$ cat config.mk
export PLATFORM = asap7
export DESIGN_NAME = reg_loader
export DESIGN_NICKNAME = d
export VERILOG_FILES = /design/src/rtl/reg_loader.sv
export SDC_FILE = /design/constraint.sdc
export NUM_CORES = 1
export LEC_CHECK = 0
export BUFFER_PORTS_ARGS = -buffer_cell BUFx4_ASAP7_75t_R
export CORE_MARGIN = 1
export CORE_UTILIZATION = 35
export CORNER = TC
export DETAILED_ROUTE_END_ITERATION = 7
export PLACE_DENSITY = 0.54
export SLEW_MARGIN = 15
export SYNTH_ARGS = -nofsm -noshare
export SYNTH_HDL_FRONTEND = slang
export SYNTH_SLANG_ARGS = --single-unit
export TNS_END_PERCENT = 50
$ cat constraint.sdc
# times in ps, capacitances in fF
create_clock -name clk -period 390 [get_ports clk]
set_clock_uncertainty 10 [all_clocks]
set_input_delay 39 -clock clk [delete_from_list [all_inputs] [get_ports clk]]
set_output_delay 39 -clock clk [all_outputs]
set_load 1 [all_outputs]
$ cat src/rtl/reg_loader.sv
// reg_loader: assembles 4-byte serial packets (0xA5, addr, data, addr^data)
// into single register writes on a valid/ready port.
//
// Ports
//   clk        system clock
//   reset      asynchronous, active-high reset
//   rx_data    received byte, qualified by rx_valid
//   rx_valid   one-clock strobe per received byte
//   wr_ready   register file accepts the pending write
//   wr_valid   write request (held until accepted)
//   wr_addr    register address (held when idle)
//   wr_data    register data (held when idle)
//   link       high for LINK_HOLD clocks after each completed write
//   busy       high whenever a packet or write is in progress
//   err_count  saturating count of protocol errors
module reg_loader #(
  parameter int NUM_REGS  = 24,
  parameter int TIMEOUT   = 25000,
  parameter int LINK_HOLD = 1200000
) (
  input  logic       clk,
  input  logic       reset,
  input  logic [7:0] rx_data,
  input  logic       rx_valid,
  input  logic       wr_ready,
  output logic       wr_valid,
  output logic [4:0] wr_addr,
  output logic [7:0] wr_data,
  output logic       link,
  output logic       busy,
  output logic [7:0] err_count
);

  localparam int TO_W = $clog2(TIMEOUT);
  localparam int LK_W = $clog2(LINK_HOLD + 1);

  typedef enum logic [2:0] {IDLE, ADDR, DATA, CHECK, WRITE} state_t;

  state_t            state;
  logic [7:0]        addr_byte;
  logic [7:0]        data_byte;
  logic [TO_W-1:0]   to_cnt;
  logic [LK_W-1:0]   link_cnt;

  logic in_pkt;
  logic to_hit;
  logic chk_ok;
  logic handshake;
  logic err_inc;

  assign in_pkt    = (state == ADDR) || (state == DATA) || (state == CHECK);
  // The counter is about to reach TIMEOUT-1 on this edge; a byte on the
  // same edge takes priority.
  assign to_hit    = in_pkt && !rx_valid && (to_cnt == TO_W'(TIMEOUT - 2));
  // Full address byte is range-checked so upper bits can't alias a register.
  assign chk_ok    = (rx_data == (addr_byte ^ data_byte)) &&
                     (addr_byte[7:5] == 3'd0) &&
                     ({1'b0, addr_byte} < 9'(NUM_REGS));
  assign handshake = (state == WRITE) && wr_valid && wr_ready;
  // Error sources live in distinct states, so at most one fires per clock.
  assign err_inc   = ((state == CHECK) && rx_valid && !chk_ok) ||
                     to_hit ||
                     ((state == WRITE) && rx_valid);

  assign busy = (state != IDLE);
  assign link = (link_cnt != '0);

  always_ff @(posedge clk or posedge reset) begin
    if (reset) begin
      state     <= IDLE;
      addr_byte <= '0;
      data_byte <= '0;
      wr_valid  <= 1'b0;
      wr_addr   <= '0;
      wr_data   <= '0;
      err_count <= '0;
      to_cnt    <= '0;
      link_cnt  <= '0;
    end else begin
      if (err_inc && (err_count != 8'hFF))
        err_count <= err_count + 8'd1;

      // Idle clears the counter, which also covers "cleared on entry to ADDR".
      if (in_pkt)
        to_cnt <= rx_valid ? '0 : to_cnt + TO_W'(1);
      else
        to_cnt <= '0;

      if (handshake)
        link_cnt <= LK_W'(LINK_HOLD);
      else if (link_cnt != '0)
        link_cnt <= link_cnt - LK_W'(1);

      case (state)
        IDLE: begin
          if (rx_valid && (rx_data == 8'hA5))
            state <= ADDR;
        end
        ADDR: begin
          if (rx_valid) begin
            addr_byte <= rx_data;
            state     <= DATA;
          end else if (to_hit) begin
            state <= IDLE;
          end
        end
        DATA: begin
          if (rx_valid) begin
            data_byte <= rx_data;
            state     <= CHECK;
          end else if (to_hit) begin
            state <= IDLE;
          end
        end
        CHECK: begin
          if (rx_valid) begin
            if (chk_ok) begin
              wr_addr <= addr_byte[4:0];
              wr_data <= data_byte;
              state   <= WRITE;
            end else begin
              state <= IDLE;
            end
          end else if (to_hit) begin
            state <= IDLE;
          end
        end
        WRITE: begin
          // Request is raised one clock after entry; bytes here are dropped.
          if (!wr_valid) begin
            wr_valid <= 1'b1;
          end else if (wr_ready) begin
            wr_valid <= 1'b0;
            state    <= IDLE;
          end
        end
        default: state <= IDLE;
      endcase
    end
  end

endmodule

==> metrics.md, run 1 <==
| Metric | Value |
|---|---|
| Status | finished clean |
| Crit path kind | reg -> out |
| RR Startpoint | link_cnt[0]$_DFFE_PP0P_ |
| Final cell count without fillers | roughly 630 |
| Seq cells post-synth | just under 80 |
| CP most frequent cell | AND3x1 |
| Final Slew Violations | 0 |
| Total GRT Usage | 0.05849 |
| Final antenna-violating net count | 0 |
| Worst skew pair latency | approximately 64 ps |
| Mean area per synthesized cell | about 0.15 sq um |
| Post-synthesis cell type count | 36 |
| Vias in the first global route | ~3700 |
| CP max stage delay | just under 70 ps |
| First-pass GRT wire length | roughly 1700 um |
| WP data arrival | ~330 ps |
| Drt pass-1 iters | 4 |
| Placed Instances | approximately 600 |
| Clk buf depth | 2 |
| RR Endpoint | link_cnt[9]$_DFFE_PP0P_ |
| Relative slew slack | 0.4986 |
| Via/cell ratio | 6.232 |
| Leakage | about 0.056 uW |
| Critical Path Fanout Max | 5 |
| Rows | 48 |
| Clock root buffer | BUFx4 |
| Die area | about 230 sq um |
| Least-Margin Pin Slew | between 150 and 200 ps |
| Core Util, Final | 0.4298 |
| Worst hold-check path type | in -> async |
| Reg2reg setup slack | slightly below 40 ps |
| Largest net degree at the start of global routing | 45 |
| Worst Path Required | 341 ps |
| Reg2Reg Depth | 6 |
| Crit-path slowest cell | DFFASRHQNx1 |
| Fin nets | about 550 |
| Wire per inst | ~1.7 um |
| Yosys warns | 1 |
| Core Area | approximately 170 sq um |
| Setup TNS | 0 ps |
| Sequential area share after synthesis | 0.4816 |
| Max H-tree Level | 3 |
| Vias post-DR | 3951 |
| Async set-reset flop share out of synthesis | 1.000 |
| First DRT Iteration DRCs | 56 |
| Final setup vio count | 0 |
| Top FF cell, synth | DFFASRHQNx1 |
| Most frequent cells in the layout | DFFASRHQNx1, TIEHIx1, NAND2x1, INVx1, BUFx4 |
| Fmax | around 2700 MHz |
| Layout area overhead | 20.59% |
| I/O pin cnt | 36 |
| Final hold vios | 0 |
| Max VDD drop | 2628 uV |
| Crit. End Element | output pin |
| CP Launch Type | register |
| Initial Util | 0.3564 |
| CTS tree | done |
| Residual DRC count | 0 |
| GPL Wtd Cong | 0.5484 |
| Grt ovf | 0 |
| Die W | around 15 um |
| Sink Count | between 70 and 80 |
| Drt total wl | ~1100 um |
| Power density over cell area | 9870 mW/mm^2 |
| Max-cap violations | 0 |
| Die Span Y | approximately 15 um |
| Min cycle time layout | roughly 380 ps |
| Total power | roughly 720 uW |
| CTS Buf Count | 9 |
| CTS clk-pin slew, worst paths | 23 ps |
| Post-Syn Instances | slightly above 400 |
| Period utilisation layout | 0.9638 |
| RSZ-0062 raised after global routing | no |
| Share of layout cells above drive strength 1 | 0.3327 |
| IO Port Bufs | 35 |
| CP Cell Sequence | AND5x1 -> AND3x1 -> AND5x2 -> AND3x1 -> INVx1 -> BUFx4 |
| Syn Std Cell Area | roughly 61 sq um |
| # diodes | 0 |
| # fillers | approximately 860 |
| DP HPWL | approximately 750 um |
routing by layer:
layer,part of all wire,routed length (um),global-route usage
M3,0.50,526,0.1164
M7,0,0,0
M6,0,0,0
M4,0.048,51,0.01691
M2,0.41,436,0.1287
M5,0.040,42,0.02478
stage by stage:
| step | worst slack, ps | hold WS, ps | area (sq um) |
|---|---|---|---|
| CTS | 4.075 | 5.163 | 72.65 |
| floorplan | 50.16 | 39.67 | 63.93 |
| global placement | 45.03 | 49.34 | 69.79 |
| finish | 14.12 | 6.548 | 73.09 |
| global route | 0.04702 | 5.662 | 73.09 |
| detailed placement | 42.16 | 49.67 | 69.79 |
timing repair:
action                     in CTS  in global routing
resized for setup               1                  0
hold endpoints to repair       17                  0
gates cloned                    0                  0
setup buffers                   2                  5
hold buffers                    9                  0
setup endpoints to repair       1                  1
state kept, by name, summed over array words and instances, names as in the netlist:
signal,cells
err_count,8
to_cnt,15
data_byte,8
wr_data,8
state,3
wr_addr,5
link_cnt,21
addr_byte,8
wr_valid,1
area by class of cell:
class	instances	area, sq um	share of cell area
flip-flops and latches	77	29.19	0.3994
multi-input cells	262	28.20	0.3858
repair buffers	57	5.482	0.07501
tie cells	77	3.368	0.04608
well taps	96	2.799	0.03830
inverters	50	2.202	0.03012
clock buffers	13	1.706	0.02334
clock inverters	2	0.1458	0.001995
how the worst max path moves through the flow:
stage,slack [ps],to,startpoint
2_1_floorplan,50,link_cnt[9]$_DFFE_PP0P_,link_cnt[0]$_DFFE_PP0P_
6_report,14,link,link_cnt[9]$_DFFE_PP0P_
3_5_place_dp,42,link_cnt[9]$_DFFE_PP0P_,link_cnt[0]$_DFFE_PP0P_
3_3_place_gp,45,link_cnt[9]$_DFFE_PP0P_,link_cnt[0]$_DFFE_PP0P_
4_1_cts,4,link,link_cnt[12]$_DFFE_PP0P_
5_1_grt,0.05,link,link_cnt[9]$_DFFE_PP0P_
report_power, final:
group          leakage, uW  internal, uW  switching (uW)
clock network      0.00239          84.1            79.4
logic               0.0407           157             114
registers           0.0127           233            53.0
synthesized netlist by cell type (2+ instances only):
cell,instances,area (sq um)
DFFASRHQNx1,77,29.19
OR5x1,5,0.5832
INVx1,50,2.187
AO21x1,6,0.5249
OA211x2,8,0.9331
AND3x1,25,2.187
OA21x2,37,3.776
XNOR2x2,26,4.170
AND2x2,11,0.9623
AOI21x1,3,0.3499
NAND2x1,55,4.811
XOR2x2,4,0.6415
AND5x1,4,0.4666
BUFx2,14,1.021
OR2x2,10,0.8748
AND5x2,2,0.5832
OAI22x1,2,0.2916
NOR2x1,8,0.6998
OAI21x1,10,1.166
AND4x1,10,1.021
OR4x1,3,0.3062
OR3x1,21,1.837
critical path: cells and delay by family (launching register included):
kind | cells | cell delay (ps)
simple gates | 4 | 161
flops | 1 | 69
buf+inv | 2 | 34
cells by family after synthesis:
| logic type | count (synthesis) | share of synthesized area |
|---|---|---|
| simple gates | 160 | 0.2495 |
| flops | 77 | 0.4816 |
| compound gates | 71 | 0.1306 |
| buf+inv | 65 | 0.05533 |
| xor+xnor | 31 | 0.08227 |
| other cells | 1 | 0.0007217 |
Power figures use the tool's default switching activity.
==> run 2: changes to the inputs <==
--- a/config.mk
+++ b/config.mk
@@ -7,10 +7,10 @@
 export LEC_CHECK = 0
 export BUFFER_PORTS_ARGS = -buffer_cell BUFx4_ASAP7_75t_R
 export CORE_MARGIN = 1
-export CORE_UTILIZATION = 35
+export CORE_UTILIZATION = 55
 export CORNER = TC
 export DETAILED_ROUTE_END_ITERATION = 7
-export PLACE_DENSITY = 0.54
+export PLACE_DENSITY = 0.77
 export SLEW_MARGIN = 15
 export SYNTH_ARGS = -nofsm -noshare
 export SYNTH_HDL_FRONTEND = slang
==> run 2 against run 1 <==
  * First-iteration DRC count increased by 80%
  * Register-to-register slack got worse by 4 ps
  * Non-clock buffer count down 1
  * Sequential share of layout area increased by 0.75 points
  * Count of clock-buffer cells in the layout is the same
  * Critical path type unchanged
==> metrics.md, run 2 (synthesized netlist as in run 1, its figures left out) <==
| Metric | Value |
|---|---|
| Status | finished clean |
| Rows | 38 (-21%) |
| Core Util, Final | 0.6708 (+0.2411) |
| Sequential power share | 0.423 (+0.026) |
| Hold_ws | 6.544 ps (-0.004060 ps) |
| Top Metal Used | M5 |
| Max VDD drop | 3351 uV (+27%) |
| Final setup vio count | 0 (unchanged) |
| Setup TNS | 0 ps (unchanged) |
| CP startpoint | link_cnt[13]$_DFFE_PP0P_ |
| DP HPWL | 741 um (-1.2%) |
| Die area | 156.2 sq um (-32%) |
| Fin nets | 545 (-0.18%) |
| Vias in the first global route | 3847 (+5.1%) |
| Worst Hold Launch | rx_data[7] |
| Power density over cell area | 9511 mW/mm^2 (-3.6%) |
| Initial Util | 0.5668 (+0.2104) |
| Worst skew pair latency | 65 ps (about the same) |
| Die Span Y | 12.50 um (-18%) |
| Largest register FFs | 21 (unchanged) |
| Worst hold-check path type | in -> reg |
| Residual DRC count | 0 (unchanged) |
| Final antenna-violating net count | 0 (unchanged) |
| Crit-path slowest cell | DFFASRHQNx1 |
| Biggest register | link_cnt |
| I/O pin cnt | 36 (unchanged) |
| Via/cell ratio | 6.497 (+4.3%) |
| CTS Buf Count | 9 (unchanged) |
| Least-Margin Pin Slew | 150.8 ps (-9.604 ps) |
| Leakage | 0.05428 uW (-2.7%) |
| Placement Setup Slack | 41.05 ps (-1.109 ps) |
| Drt pass-1 iters | 3 (-1) |
| Layout area overhead | 18.35% |
| First DRT Iteration DRCs | 101 (+80%) |
| M4 Wirelength | 54 um (+5.9%) |
| Min cycle time layout | 373.0 ps (-2.890 ps) |
| CP Launch Type | register |
| Final WS setup | 17.01 ps (+2.890 ps) |
| Share of layout cells above drive strength 1 | 0.3302 (-0.002490) |
| Drt total wl | 1015 um (-3.9%) |
| Critical Path Fanout Max | 5 (unchanged) |
| Clk pwr share | 0.182 (-0.045) |
| Grt ovf | 0 (unchanged) |
| Worst Path Required | 341 ps (about the same) |
| Comb pwr share | 0.395 (+0.019) |
| RR Startpoint | link_cnt[0]$_DFFE_PP0P_ |
| Clock root buffer | BUFx2 |
| Die W | 12.50 um (-18%) |
| Relative slew slack | 0.5286 (+0.03001) |
| Sink Count | 77 (unchanged) |
| Period utilisation layout | 0.9564 (-0.007411) |
| Biggest regs | link_cnt x21, to_cnt x15 |
| Vias post-DR | 3976 (+0.63%) |
| Most frequent cells in the layout | DFFASRHQNx1, TIEHIx1, NAND2x1, INVx1, OA21x2 |
| First-pass GRT wire length | 1707 um (-0.64%) |
| CTS tree | done |
| CP most frequent cell | AND3x1 |
| Internal Dissipation | 437.3 uW (-8.0%) |
| WP data arrival | 324 ps (-3 ps) |
| DR WL M3 | 547 um (+4.0%) |
| Final hold vios | 0 (unchanged) |
| RSZ-0062 raised after global routing | no |
| M2 Routed Length | 376 um (-14%) |
| Wire per inst | 1.658 um (-0.43%) |
| CP Cell Sequence | AND5x1 -> AND3x1 -> AND5x2 -> AND3x1 -> INVx1 -> BUFx4 |
| Largest net degree at the start of global routing | 35 (-22%) |
| Sw Share | 0.3590 (+0.01763) |
| CTS clk-pin slew, worst paths | 35 ps (+12 ps) |
| Clk buf depth | 2 (unchanged) |
| Final Slew Violations | 0 (unchanged) |
| CP max stage delay | 66 ps (-3 ps) |
| GPL Wtd Cong | 0.5216 (-4.9%) |
| Total GRT Usage | 0.08478 (+0.02629) |
| Core Area | 106.9 sq um (-37%) |
| Max-cap violations | 0 (unchanged) |
| Max H-tree Level | 3 (unchanged) |
| Crit. End Element | output pin |
| Sw Pwr | 244.9 uW (-0.54%) |
| IO Port Bufs | 35 (unchanged) |
| Fmax | 2681 MHz (+0.77%) |
| # diodes | 0 (unchanged) |
| Crit path kind | reg -> out |
run 2: worst max-delay path, delay by kind of cell, from the launching register on:
| kind | cells | cell delay, ps |
|---|---|---|
| AND/OR/NAND/NOR | 4 | 160 |
| flip-flops | 1 | 66 |
| buffers and inverters | 2 | 33 |
run 2: per-layer routing:
metal  vias up  track usage
M1        1524            -
M4          38      0.02304
M2        2251       0.1793
M3         163       0.1832
M7           -            0
M6           0            0
M5           0      0.02788
run 2: path summary, 6_finish.rpt:
check	endpoint	slack, ps	depth (start not counted)
min	data_byte[7]$_DFFE_PP0P_	7	3
max reg2reg	link_cnt[9]$_DFFE_PP0P_	35	6
min in group asynchronous	to_cnt[7]$_DFF_PP0_	15	3
max	link	17	6
min reg2reg	link_cnt[20]$_DFFE_PP0P_	49	1
max in group asynchronous	link_cnt[13]$_DFFE_PP0P_	250	4
run 2: layout make-up:
class | count | area, sq um
Sequential cell | 77 | 29.19
Multi-Input combinational cell | 262 | 28.20
Inverter | 50 | 2.202
Tap cell | 76 | 2.216
Fill cell | 541 | 35.20
Tie cell | 77 | 3.368
Clock buffer | 13 | 1.181
Clock inverter | 1 | 0.07290
Timing Repair Buffer | 56 | 5.307
run 2: what timing repair did:
| item | CTS | global route |
|---|---|---|
| resized for setup | 0 | 1 |
| hold buffers | 10 | 1 |
| setup buffers | 5 | 0 |
| pin swaps | 0 | 0 |
| endpoints found under the hold margin | 21 | 1 |
| endpoints found under the setup margin | 1 | 1 |
run 2: power groups by stage:
| stage | Combinational [uW] | Sequential [uW] | Clock [uW] |
|---|---|---|---|
| final | 269 | 289 | 124 |
| after global routing | 281 | 292 | 133 |
| after CTS | 270 | 288 | 126 |
| after detailed placement | 266 | 295 | 0 |
| after global placement | 262 | 293 | 0 |
| after floorplan | 233 | 281 | 0 |
run 2: metrics by stage:
| step | cell area [sq um] | cells | total power [uW] |
|---|---|---|---|
| final | 71.73 | 612 | 682.3 |
| after global routing | 71.73 | 612 | 705.8 |
| after CTS | 71.49 | 611 | 683.5 |
| after detailed placement | 69.07 | 582 | 561.1 |
| after global placement | 69.07 | 582 | 555.4 |
| after floorplan | 63.93 | 481 | 514.2 |
